===== src/rtl/freq_meas_monitor.sv =====
// Samples the upstream freq/phase words once per measurement window, averages
// 2^AVG_LOG2 stable samples, tracks min/max and presents results on valid/ready.
module freq_meas_monitor #(
   parameter int DSIZE      = 16,
   parameter int AVG_LOG2   = 2,
   parameter int WIN_LEN    = 65536,
   parameter int SAMPLE_OFS = 32768
) (
   input  logic             clock,
   input  logic             rst,
   input  logic [DSIZE-1:0] freq_in,
   input  logic [DSIZE-1:0] phase_in,
   input  logic [DSIZE-1:0] lo_thresh,
   input  logic [DSIZE-1:0] hi_thresh,
   input  logic             out_ready,
   input  logic             clr,
   output logic             out_valid,
   output logic [DSIZE-1:0] avg_freq,
   output logic [7:0]       avg_duty,
   output logic [DSIZE-1:0] min_freq,
   output logic [DSIZE-1:0] max_freq,
   output logic             alarm_lo,
   output logic             alarm_hi,
   output logic             overrun,
   output logic             sample_miss
);

   localparam int CW = (WIN_LEN > 1) ? $clog2(WIN_LEN) : 1;
   localparam int FW = DSIZE + AVG_LOG2;
   localparam int DW = 8 + AVG_LOG2;
   localparam int NW = AVG_LOG2 + 1;
   localparam logic [CW-1:0] CNT_LAST = CW'(WIN_LEN - 1);
   localparam logic [CW-1:0] CNT_OFS  = CW'(SAMPLE_OFS);
   localparam logic [NW-1:0] NUM_LAST = NW'((1 << AVG_LOG2) - 1);

   typedef enum logic {ST_WAIT = 1'b0, ST_SETTLE = 1'b1} state_t;

   state_t             state_reg, state_next;
   logic [2*DSIZE-1:0] s1_reg, s2_reg;
   logic [CW-1:0]      win_reg;
   logic [FW-1:0]      facc_reg;
   logic [DW-1:0]      dacc_reg;
   logic [NW-1:0]      num_reg;
   logic [DSIZE-1:0]   run_min_reg, run_max_reg;

   logic               stable, capture, miss, complete, load, drop;
   logic [DSIZE-1:0]   samp_freq, min_next, max_next, avg_freq_new;
   logic [7:0]         samp_duty, avg_duty_new;
   logic [FW-1:0]      facc_sum;
   logic [DW-1:0]      dacc_sum;

   // Two-stage capture; equal stages mean the upstream word was not mid-update.
   always_ff @(posedge clock) begin
      if (rst) begin
         s1_reg <= '0;
         s2_reg <= '0;
      end else begin
         s1_reg <= {freq_in, phase_in};
         s2_reg <= s1_reg;
      end
   end

   assign stable    = (s1_reg == s2_reg);
   assign samp_freq = s2_reg[2*DSIZE-1:DSIZE];
   assign samp_duty = s2_reg[DSIZE-1:DSIZE-8];

   always_ff @(posedge clock) begin
      if (rst || win_reg == CNT_LAST) begin
         win_reg <= '0;
      end else begin
         win_reg <= win_reg + CW'(1);
      end
   end

   always_ff @(posedge clock) begin
      if (rst) begin
         state_reg <= ST_WAIT;
      end else begin
         state_reg <= state_next;
      end
   end

   always_comb begin
      state_next = state_reg;
      case (state_reg)
         ST_WAIT:   if (win_reg == CNT_OFS) state_next = ST_SETTLE;
         ST_SETTLE: if (stable || win_reg == CNT_LAST) state_next = ST_WAIT;
         default:   state_next = ST_WAIT;
      endcase
   end

   always_comb begin
      capture = 1'b0;
      miss    = 1'b0;
      if (state_reg == ST_SETTLE) begin
         capture = stable;
         miss    = !stable && (win_reg == CNT_LAST);
      end
   end

   assign facc_sum     = facc_reg + FW'(samp_freq);
   assign dacc_sum     = dacc_reg + DW'(samp_duty);
   assign avg_freq_new = facc_sum[FW-1:AVG_LOG2];
   assign avg_duty_new = dacc_sum[DW-1:AVG_LOG2];
   assign min_next     = (num_reg == '0 || samp_freq < run_min_reg) ? samp_freq : run_min_reg;
   assign max_next     = (num_reg == '0 || samp_freq > run_max_reg) ? samp_freq : run_max_reg;
   assign complete     = capture && (num_reg == NUM_LAST);
   assign drop         = complete && out_valid && !out_ready;
   assign load         = complete && !drop;

   always_ff @(posedge clock) begin
      if (rst) begin
         facc_reg    <= '0;
         dacc_reg    <= '0;
         num_reg     <= '0;
         run_min_reg <= '0;
         run_max_reg <= '0;
      end else if (capture) begin
         run_min_reg <= min_next;
         run_max_reg <= max_next;
         if (complete) begin
            facc_reg <= '0;
            dacc_reg <= '0;
            num_reg  <= '0;
         end else begin
            facc_reg <= facc_sum;
            dacc_reg <= dacc_sum;
            num_reg  <= num_reg + NW'(1);
         end
      end
   end

   // A dropped block still clears the accumulators; only the held result survives.
   always_ff @(posedge clock) begin
      if (rst) begin
         out_valid   <= 1'b0;
         avg_freq    <= '0;
         avg_duty    <= '0;
         min_freq    <= '0;
         max_freq    <= '0;
         alarm_lo    <= 1'b0;
         alarm_hi    <= 1'b0;
         overrun     <= 1'b0;
         sample_miss <= 1'b0;
      end else begin
         if (load) begin
            out_valid <= 1'b1;
            avg_freq  <= avg_freq_new;
            avg_duty  <= avg_duty_new;
            min_freq  <= min_next;
            max_freq  <= max_next;
            alarm_lo  <= (avg_freq_new < lo_thresh);
            alarm_hi  <= (avg_freq_new > hi_thresh);
         end else if (out_valid && out_ready) begin
            out_valid <= 1'b0;
         end
         overrun     <= (overrun && !clr) || drop;
         sample_miss <= (sample_miss && !clr) || miss;
      end
   end

endmodule


===== config.mk =====
export PLATFORM = ihp-sg13g2
export DESIGN_NAME = freq_meas_monitor
export DESIGN_NICKNAME = d
export VERILOG_FILES = /design/src/rtl/freq_meas_monitor.sv
export SDC_FILE = /design/constraint.sdc
export NUM_CORES = 1
export LEC_CHECK = 0
export BUFFER_PORTS_ARGS = -buffer_cell sg13g2_buf_2
export CAP_MARGIN = 20
export CORE_MARGIN = 20
export CORE_UTILIZATION = 55
export DETAILED_ROUTE_END_ITERATION = 8
export PLACE_DENSITY_LB_ADDON = 0.05
export SETUP_SLACK_MARGIN = 0.15
export SLEW_MARGIN = 25
export SYNTH_ARGS = -nofsm -noshare
export SYNTH_HDL_FRONTEND = slang
export SYNTH_SLANG_ARGS = --single-unit

===== constraint.sdc =====
create_clock -name clock -period 4.3 [get_ports clock]
set_clock_uncertainty 0.1 [all_clocks]
set_input_delay 0.86 -clock clock [delete_from_list [all_inputs] [get_ports clock]]
set_output_delay 0.86 -clock clock [all_outputs]
set_load 0.1 [all_outputs]

==> key figures, run 1 <==
Run status
  • Status: finished, final reports clean

Timing
  • Setup_tns: 0 ps
  • Worst setup margin: 1410 ps
  • Finish-stage setup viols: 0
  • Final Hold Fails: 0
  • Final critical-path share of the clock period: 0.673
  • Fin crit period: 2890 ps
  • Final hold slack: 176 ps
  • Max-fanout violation count: 0
  • Slew Viols, Final: 0
  • Slew Limit Headroom: 0.835
  • Slew at the pin closest to its max-slew limit: a little over 400 ps
  • RSZ-0062 raised after global routing: false
  • Fmax: around 350 MHz

Global route
  • First-pass GRT wire length: 61200 µm
  • Initial antenna violation count: 0
  • GR peak layer: Metal2
  • Vias in the first global route: 9362
  • Metal4 Use GR: 0.00193
  • Total Routing Usage GR: 0.0944
  • Grt Metal3 use: 0.145
  • Grt ovf: 0
  • Largest net degree at the start of global routing: 9
  • GRT Metal2 Usage: 0.241

Die
  • # rows: 50
  • Number of I/O pins: 129
  • Core area: 0.0364 mm²
  • # Taps: 0
  • Initial Utilization: 0.563
  • Die width: 233 µm
  • Die H: 233 µm
  • Die ar.: 0.0543 mm²

Critical path
  • Critical path's top delay family: simple AND/OR/NAND/NOR gates
  • Critical Path Max Stage Delay: 320 ps
  • FF-to-FF Start: s2_reg[24]
  • Critical-path cell with the highest stage delay: dfrbpq_1
  • Most numerous cell on the critical path: buf_1
  • CP Capture Type: flip-flop
  • R2R depth: 14
  • CP endpoint: min_freq[0]
  • Crit Path Category: reg2reg
  • Critical path depth: 14
  • R2r endpoint: min_freq[0]
  • CP Buf/Inv Count: 4
  • Worst EP required: 4380 ps
  • Worst-path cell chain: xor2_1 -> nor4_1 -> nand4_1 -> nor2_1 -> nand2_1 -> nor2_1 -> nand3b_1 -> nor2_2 -> buf_1 -> buf_1 -> buf_1 -> buf_1 -> o21ai_1 -> a21oi_1
  • R2R Setup Slk: 1410 ps
  • Worst Setup SP: s2_reg[24]
  • CP max FO: 8
  • CP Launch Type: flip-flop
  • Arr. time, crit path: between 2000 and 3000 ps

Clock network
  • Setup bufs post-CTS: 0
  • Clock sink count: 205
  • Worst skew pair latency: approximately 310 ps
  • CTS root buf: buf_8
  • Clock transition at path regs: 30 ps
  • CTS tree: done
  • Resized Gates After CTS: 0
  • Num CTS Buffers: 31
  • Clk buf depth: 3
  • Hold Buf Count CTS: 0
  • H-tree levels: 2

Logic synthesis
  • Mapped Avg Cell Area: 16.2 µm²
  • Cells after Synth: between 1k and 1.5k
  • Synth Cell Area: 0.0205 mm²
  • Ys flop type: dfrbpq_1
  • Synth top area share: 0.490
  • Post-synthesis sequential area ratio: 0.490
  • Synth area leaders: dfrbpq_1 49%, nor2_1 5.6%, a21oi_1 5.3%
  • Synth cell types: 38
  • Seq cells post-synth: 205
  • Synth area leader: dfrbpq_1
  • Warnings, synthesis: 1

Placement
  • Routability cong.: approximately 0.52
  • DP HPWL: 31400 µm
  • Port bufs: between 100 and 150
  • Pre-CTS WS: 1410 ps
  • Placed insts: 1606

Job
  • Max Cap Viol: 0

Layout
  • Synth-to-Final Area Change: 19.2%
  • Post-Layout Cell Count: 1640
  • Share of post-route cells with drive strength above 1: 0.112
  • Fin util: 0.672
  • Fillers: 1852
  • Layout Nets: 1707
  • Antenna cells: 0

Route
  • WL Metal3: 16600 µm
  • Drt drc: 0
  • WL/cell: 24.0 µm
  • DRT iter0 DRCs: about 430
  • First drt pass iteration count: 5
  • Final ANT Viol Nets: 0
  • DR vias/cell: 5.62
  • Metal2 wire length: 21500 µm
  • Vias: 9211
  • Routed WL: just under 40000 µm
  • Metal4 wire length: 1230 µm

Worst hold path
  • Worst hold path type: reg2reg

Power
  • Max rail drop VDD: ~3000 µV
  • Power Density: 181 mW/mm²
  • Cell leakage power: between 800 and 900 nW
-- routing by layer --
| layer | up-vias | share of wire |
|---|---|---|
| Metal5 | - | 0 |
| Metal4 | 0 | 0.031 |
| Metal3 | 187 | 0.42 |
| Metal2 | 4034 | 0.55 |
| Metal1 | 4990 | - |
-- cell type report --
cell class | instances | area, µm² | share of cell area
clock buffers | 34 | 1410 | 0.0578
multi-input cells | 917 | 9330 | 0.382
repair buffers | 223 | 1850 | 0.0758
tie cells | 205 | 1490 | 0.0609
flip-flops and latches | 205 | 10000 | 0.411
inverters | 56 | 312 | 0.0128
-- cell usage in the layout, fill, tap and decap left out, drive strengths merged, types with 14 or more instances in the layout --
cell / count
nand3: 15
tiehi: 205
nor4: 19
inv: 56
nand2: 77
a221oi: 20
mux2: 34
nand2b: 31
buf: 257
a22oi: 38
o21ai: 97
a21o: 18
or2: 17
a21oi: 119
xnor2: 46
nor2b: 71
nor2: 166
xor2: 71
or3: 14
nor3: 24
dfrbpq: 205
-- through the flow --
stage	total power, mW	area (µm²)
after floorplan	2.78	22000
after global placement	2.84	23000
after detailed placement	2.84	23000
after CTS	4.43	24400
after global routing	4.52	24400
final	4.42	24400
-- cells by family after synthesis --
family          Yosys count  synth area share
compound gates          292             0.141
xor+xnor                117            0.0829
buf+inv                 139            0.0543
flops                   205             0.490
mux                      34            0.0301
other cells               1          0.000354
simple gates            474             0.201
-- power by group --
group / total (mW) / internal, mW / switching (mW)
Sequential: 2.63 / 2.61 / 0.0161
Combinational: 0.193 / 0.0786 / 0.114
Clock: 1.59 / 1.04 / 0.550
-- cells in the mapped netlist (2+ instances only) --
cell type,n
nand4_1,12
and3_2,3
nor4_2,3
buf_1,51
nor4_1,16
nor2_1,157
or4_1,2
buf_8,2
nand2b_1,31
and3_1,3
nand3b_1,3
nand3_1,15
nor3_1,22
buf_2,21
a22oi_1,38
a21oi_1,119
nor2_2,9
buf_16,2
or3_1,14
and4_1,4
xor2_1,71
a221oi_1,20
or2_1,17
nor2b_1,71
and2_1,13
buf_4,7
dfrbpq_1,205
a21o_1,18
nand2_1,75
nand2_2,2
inv_1,54
nor3_2,2
o21ai_1,97
xnor2_1,46
mux2_1,34
-- worst min-delay path by stage --
stage	startpoint	to	slack, ps	depth (start not counted)
finish	s1_reg[24]	s2_reg[24]	180	1
global placement	s1_reg[19]	s2_reg[19]	170	1
floorplan	s1_reg[10]	s2_reg[10]	170	1
detailed placement	s1_reg[31]	s2_reg[31]	170	1
global route	s1_reg[24]	s2_reg[24]	190	1
CTS	s1_reg[29]	s2_reg[29]	180	1
-- worst register-to-register path, stage delays in order, from the launching register on --
cell and delay, ps:
dfrbpq_1 320, xor2_1 120, nor4_1 190, nand4_1 160, nor2_1 190, nand2_1 210
nor2_1 170, nand3b_1 210, nor2_2 220, buf_1 220, buf_1 170, buf_1 140
buf_1 190, o21ai_1 90, a21oi_1 70
No activity file was read; power rests on OpenSTA's default activity.
==> run 2, diff against run 1 <==
Settings changed: ABC_AREA set to 1, CORE_UTILIZATION 55 to 53.
Clock period 4.3 ns to 2.4 ns, I/O delays scaled along.
==> key figures, run 2 <==
Logic synthesis
  • Post-synthesis sequential area ratio: 0.523 (+0.0329)
  • Mapped Avg Cell Area: 15.1 µm² (-7.1%)
  • Synth cell count leaders: 205 x dfrbpq_1, 199 x nand2_1, 146 x inv_1
  • Cells after Synth: 1273 (+0.87%)
  • Synth area leader: dfrbpq_1
  • Top-count cell post-synth: dfrbpq_1
  • Synth cell types: 33 (-13%)
  • Ys flop type: dfrbpq_1
  • Synth Cell Area: 0.0192 mm² (-6.3%)
  • Warnings, synthesis: 1 (unchanged)
  • Synth top area share: 0.523 (+0.0329)
  • Seq cells post-synth: 205 (unchanged)
  • Synth area leaders: dfrbpq_1 52%, nand2_1 7.5%, o21ai_1 6.7%

Route
  • Final ANT Viol Nets: 0 (unchanged)
  • DR vias/cell: 5.35 (-4.7%)
  • DRT iter0 DRCs: 438 (+2.3%)
  • Drt drc: 0 (unchanged)
  • Routed WL: 38900 µm (-1.2%)
  • Vias: 9355 (+1.6%)
  • WL/cell: 22.2 µm (-7.2%)
  • First drt pass iteration count: 5 (unchanged)

Global route
  • Vias in the first global route: 9200 (-1.7%)
  • First-pass GRT wire length: 59600 µm (-2.6%)
  • Total Routing Usage GR: 0.0951 (+0.000743)
  • Largest net degree at the start of global routing: 9 (unchanged)
  • Initial antenna violation count: 0 (unchanged)
  • Grt ovf: 0 (unchanged)

Die
  • Die H: 230 µm (-1.2%)
  • Initial Utilization: 0.545 (-0.0179)
  • Core area: 0.0352 mm² (-3.2%)
  • # rows: 49 (-2.0%)
  • Die width: 230 µm (-1.2%)
  • # Taps: 0 (unchanged)
  • Die ar.: 0.0530 mm² (-2.3%)
  • Number of I/O pins: 129 (unchanged)

Timing
  • Final hold slack: 179 ps (+2.91 ps)
  • Slew at the pin closest to its max-slew limit: 239 ps (-175 ps)
  • Setup_tns: 0 ps (unchanged)
  • Final critical-path share of the clock period: 0.995 (+0.323)
  • Finish-stage setup viols: 0 (unchanged)
  • Worst setup margin: 11.0 ps (-1400 ps)
  • Slew Viols, Final: 0 (unchanged)
  • Max-fanout violation count: 0 (unchanged)
  • Fmax: 419 MHz (+21%)
  • Slew Limit Headroom: 0.905 (+0.0697)
  • RSZ-0062 raised after global routing: true
  • Final Hold Fails: 0 (unchanged)
  • Fin crit period: 2390 ps (-504 ps)

Layout
  • Share of post-route cells with drive strength above 1: 0.173 (+0.0619)
  • Commonest cells after routing, fill and taps aside: 205 x tiehi, 193 x dfrbpq_1, 173 x nand2_1
  • Layout Nets: 1814 (+6.3%)
  • Commonest non-fill, non-tap cell in the layout: tiehi
  • Post-route cell area: 0.0246 mm² (+0.87%)
  • Antenna cells: 0 (unchanged)
  • Fillers: 1713 (-7.5%)
  • Post-Layout Cell Count: 1747 (+6.5%)
  • Synth-to-Final Area Change: 28.4%

Placement
  • Routability cong.: 0.507 (-2.1%)
  • DP HPWL: 30400 µm (-3.3%)
  • Port bufs: 128 (unchanged)
  • Pre-CTS WS: -0.732 ps (-1410 ps)
  • Placed insts: 1650 (+2.7%)
  • Placed Area: 0.0221 mm² (-3.8%)

Clock network
  • H-tree levels: 2 (unchanged)
  • CTS tree: done
  • Clk buf depth: 3 (unchanged)
  • Hold Buf Count CTS: 0 (unchanged)
  • Clock transition at path regs: 30 ps (about the same)
  • Num CTS Buffers: 31 (unchanged)
  • CTS root buf: buf_8
  • Clock sink count: 205 (unchanged)
  • Worst skew pair latency: 300 ps (about the same)

Critical path
  • Worst EP required: 2480 ps (-1900 ps)
  • Most numerous cell on the critical path: nand3_1
  • Crit Path Category: reg2reg
  • FF-to-FF Start: facc_reg[0]
  • CP Capture Type: flip-flop
  • Critical-path cell with the highest stage delay: dfrbpq_2
  • CP Buf/Inv Count: 4 (unchanged)
  • Critical path's top delay family: simple AND/OR/NAND/NOR gates
  • CP Launch Type: flip-flop
  • Critical Path Max Stage Delay: 190 ps (-130 ps)
  • R2R depth: 28 (+14)
  • R2r endpoint: alarm_hi
  • Arr. time, crit path: 2470 ps (-510 ps)
  • R2R Setup Slk: 10 ps (-1400 ps)
  • CP max FO: 5 (-3)

Worst hold path
  • Worst hold path depth: 1 (unchanged)
  • Hold Path End: s2_reg[15]
  • Worst hold path type: reg2reg
  • Worst hold path startpoint: s1_reg[15]

Power
  • Power Density: 320 mW/mm² (+77%)
  • Max rail drop VDD: 10800 µV (+260%)
  • Cell leakage power: 812 nW (-6.1%)

Job
  • Max Cap Viol: 0 (unchanged)

Run status
  • Status: finished, final reports clean
-- run 2: cell type report --
cell class                 count  area (µm²)  share of cell area
inverter                     154         876              0.0356
sequential                   205       10100               0.408
clock buffer                  34        1410              0.0573
tie                          205        1490              0.0604
timing repair buffer         300        2860               0.116
multi-input combinational    849        7940               0.322
-- run 2: cells by family after synthesis --
group                  after synthesis  share of synthesized area
AND/OR/NAND/NOR                    472                      0.201
AO/OA/AOI/OAI                      327                      0.162
buffers and inverters              218                     0.0752
flip-flops                         205                      0.523
XOR/XNOR                            50                     0.0378
other                                1                   0.000378
-- run 2: metal layers --
layer   wire length [µm]  vias up  track usage
Metal5                 0        -            0
Metal4              1220        0      0.00274
Metal3             15800      179        0.144
Metal2             21800     4098        0.245
Metal1                 -     5078            -
-- run 2: what timing repair did --
item	in CTS	in global routing
gates resized for setup	15	111
setup buffers	33	30
endpoints found under the setup margin	41	132
pin swaps	20	54
-- run 2: worst register-to-register path: cells and delay by family (launching register included) --
kind / cells / stage delay [ps]
buffers and inverters: 4 / 230
AND/OR/NAND/NOR: 22 / 1600
flip-flops: 1 / 190
AO/OA/AOI/OAI: 2 / 150
-- run 2: stage by stage --
step	total power, mW	utilization
2_1_floorplan	4.95	-
3_3_place_gp	5.06	0.628
3_5_place_dp	5.06	0.629
4_1_cts	7.90	0.677
5_1_grt	8.08	0.700
6_report	7.89	0.700
-- run 2: worst max path at each step --
stage | startpoint | to | cells past startpoint | slack (ps)
2_1_floorplan | s2_reg[16] | alarm_hi | 27 | 170
3_3_place_gp | s2_reg[17] | run_min_reg[3] | 19 | 70
3_5_place_dp | s2_reg[16] | avg_freq[2] | 18 | -0.7
4_1_cts | facc_reg[0] | alarm_hi | 24 | 50
5_1_grt | facc_reg[0] | alarm_hi | 28 | -220
6_report | facc_reg[0] | alarm_hi | 28 | 10
-- run 2: power by group --
part	total (mW)	internal [mW]	switching [mW]
clock	2.84	1.87	0.968
sequential	4.71	4.68	0.0272
combinational	0.349	0.135	0.214
==> run 3, diff against run 2 <==
Settings changed: ABC_AREA 1 to 0, CORE_UTILIZATION 53 to 54.
==> key figures, run 3 (synthesis gave the netlist of run 1 again) <==
Timing
  • Final Hold Fails: 0 (unchanged)
  • Slew Viols, Final: 0 (unchanged)
  • Finish-stage setup viols: 0 (unchanged)
  • Worst setup margin: 197 ps (+186 ps)
  • Fin crit period: 2200 ps (-186 ps)
  • Final critical-path share of the clock period: 0.918 (-0.0773)
  • Slew at the pin closest to its max-slew limit: 378 ps (+139 ps)
  • Fmax: 454 MHz (+8.4%)
  • Max-fanout violation count: 0 (unchanged)
  • Slew Limit Headroom: 0.849 (-0.0554)
  • Final hold slack: 177 ps (-2.08 ps)
  • RSZ-0062 raised after global routing: true

Die
  • Initial Utilization: 0.558 (+0.0123)
  • Die width: 235 µm (+1.9%)
  • # Taps: 0 (unchanged)
  • Number of I/O pins: 129 (unchanged)
  • Core area: 0.0367 mm² (+4.4%)
  • Die H: 235 µm (+1.9%)
  • # rows: 50 (+2.0%)
  • Die ar.: 0.0551 mm² (+3.9%)

Global route
  • Grt ovf: 0 (unchanged)
  • Initial antenna violation count: 0 (unchanged)
  • Total Routing Usage GR: 0.0986 (+0.00347)
  • Vias in the first global route: 9829 (+6.8%)
  • Largest net degree at the start of global routing: 9 (unchanged)
  • First-pass GRT wire length: 64500 µm (+8.1%)

Layout
  • Antenna cells: 0 (unchanged)
  • Synth-to-Final Area Change: 24.5%
  • Fin util: 0.694 (-0.00559)
  • Commonest non-fill, non-tap cell in the layout: tiehi
  • Layout Nets: 1804 (-0.55%)
  • Commonest cells after routing, fill and taps aside: 205 x tiehi, 196 x dfrbpq_1, 157 x buf_2
  • Share of post-route cells with drive strength above 1: 0.146 (-0.0272)

Placement
  • Pre-CTS WS: -18.3 ps (-17.6 ps)
  • Routability cong.: 0.519 (+2.4%)
  • Port bufs: 128 (unchanged)
  • DP HPWL: 32800 µm (+8.0%)

Power
  • Psw: 1.24 mW (+2.9%)
  • Clock group share of total power: 0.360 (about the same)
  • Combinational Power Share: 0.047 (+0.003)
  • Sequential share of power: 0.593 (-0.004)
  • Max rail drop VDD: 9600 µV (-11%)
  • Internal power: 6.71 mW (+0.39%)
  • Power Density: 312 mW/mm² (-2.7%)
  • Switching fraction of total power: 0.156 (+0.00324)
  • Cell leakage power: 836 nW (+3.0%)

Run status
  • Status: finished, final reports clean

Clock network
  • Clock transition at path regs: 30 ps (about the same)
  • Worst skew pair latency: 300 ps (about the same)
  • Hold Buf Count CTS: 0 (unchanged)
  • CTS root buf: buf_8
  • CTS tree: done
  • Clk buf depth: 3 (unchanged)
  • Clock sink count: 205 (unchanged)
  • Num CTS Buffers: 31 (unchanged)
  • H-tree levels: 2 (unchanged)

Worst hold path
  • Worst hold path startpoint: s1_reg[9]
  • Worst hold path type: reg2reg

Critical path
  • FF-to-FF Start: s2_reg[19]
  • CP Launch Type: flip-flop
  • Worst Setup SP: s2_reg[19]
  • Crit Path Category: reg2reg
  • Arr. time, crit path: 2290 ps (-180 ps)
  • Worst EP required: 2480 ps (about the same)
  • CP max FO: 8 (+3)
  • CP Capture Type: flip-flop

Route
  • First drt pass iteration count: 4 (-1)
  • Drt drc: 0 (unchanged)
  • DRT iter0 DRCs: 414 (-5.5%)
  • WL/cell: 24.1 µm (+8.4%)
  • DR vias/cell: 5.52 (+3.0%)
  • Vias: 9585 (+2.5%)
  • Routed WL: 41900 µm (+7.8%)
  • Final ANT Viol Nets: 0 (unchanged)

Job
  • Max Cap Viol: 0 (unchanged)
==> run 3: cell count changes in the layout (fill, tap and decap cells not counted), moves of 30 or more <==
cell and delta:
nand2_1 -100, inv_1 -89, nor2_1 +77, o21ai_1 -45, nand2_2 -37, xor2_1 +37
mux2_1 +34, xnor2_1 +30
==> run 3: repair_timing <==
item	in CTS	in global routing
pin swaps	20	37
setup endpoints to repair	42	111
resized for setup	7	38
setup buffers	35	32
==> run 3: layout make-up <==
| class | instances | area [µm²] |
|---|---|---|
| fill | 1816 | 11200 |
| sequential | 205 | 10100 |
| multi-input combinational | 917 | 9430 |
| timing repair buffer | 320 | 2810 |
| tie | 205 | 1490 |
| clock buffer | 34 | 1410 |
| inverter | 56 | 312 |
==> run 3: final timing paths <==
path / cells after the start / end / slack (ps)
setup / recovery: 20 / avg_freq[9] / 200
hold / removal: 1 / s2_reg[9] / 180
setup reg to reg: 20 / avg_freq[9] / 200
hold reg to reg: 1 / s2_reg[9] / 180
==> run 3: per-stage QoR <==
step	cells	power (mW)	setup TNS [ps]	area, µm²
CTS	1705	7.97	0	25100
finish	1737	7.95	0	25500
floorplan	1466	4.99	0	22000
global route	1737	8.15	-20.1	25500
detailed placement	1636	5.10	-41.0	23400
global placement	1636	5.09	0	23400
==> run 3: critical path, cell delays in order, from the launching register on <==
cell and delay, ps:
dfrbpq_1 200, buf_8 100, nor2_2 90, o21ai_1 120
buf_2 110, a221oi_1 170, o21ai_1 90, buf_2 100
a221oi_1 160, xnor2_1 130, buf_2 120, buf_1 80
buf_1 60, buf_1 70, buf_1 60, buf_1 70
buf_1 60, buf_1 60, nor2_1 40, a21oi_2 60
nor2_1 40
==> run 3: power by group through the flow <==
stage / clock (mW) / combinational (mW) / sequential [mW]
floorplan: 0 / 0.247 / 4.74
global placement: 0 / 0.338 / 4.75
detailed placement: 0 / 0.344 / 4.76
CTS: 2.89 / 0.355 / 4.72
global route: 3.01 / 0.417 / 4.72
finish: 2.86 / 0.372 / 4.72
==> run 3: layer usage <==
metal | GRT usage | vias up | routed length (µm) | part of all wire
Metal3 | 0.156 | 217 | 18000 | 0.43
Metal4 | 0.00223 | 4 | 1440 | 0.034
Metal5 | 0 | - | 40 | 0.00095
Metal1 | - | 5173 | - | -
Metal2 | 0.246 | 4191 | 22400 | 0.53
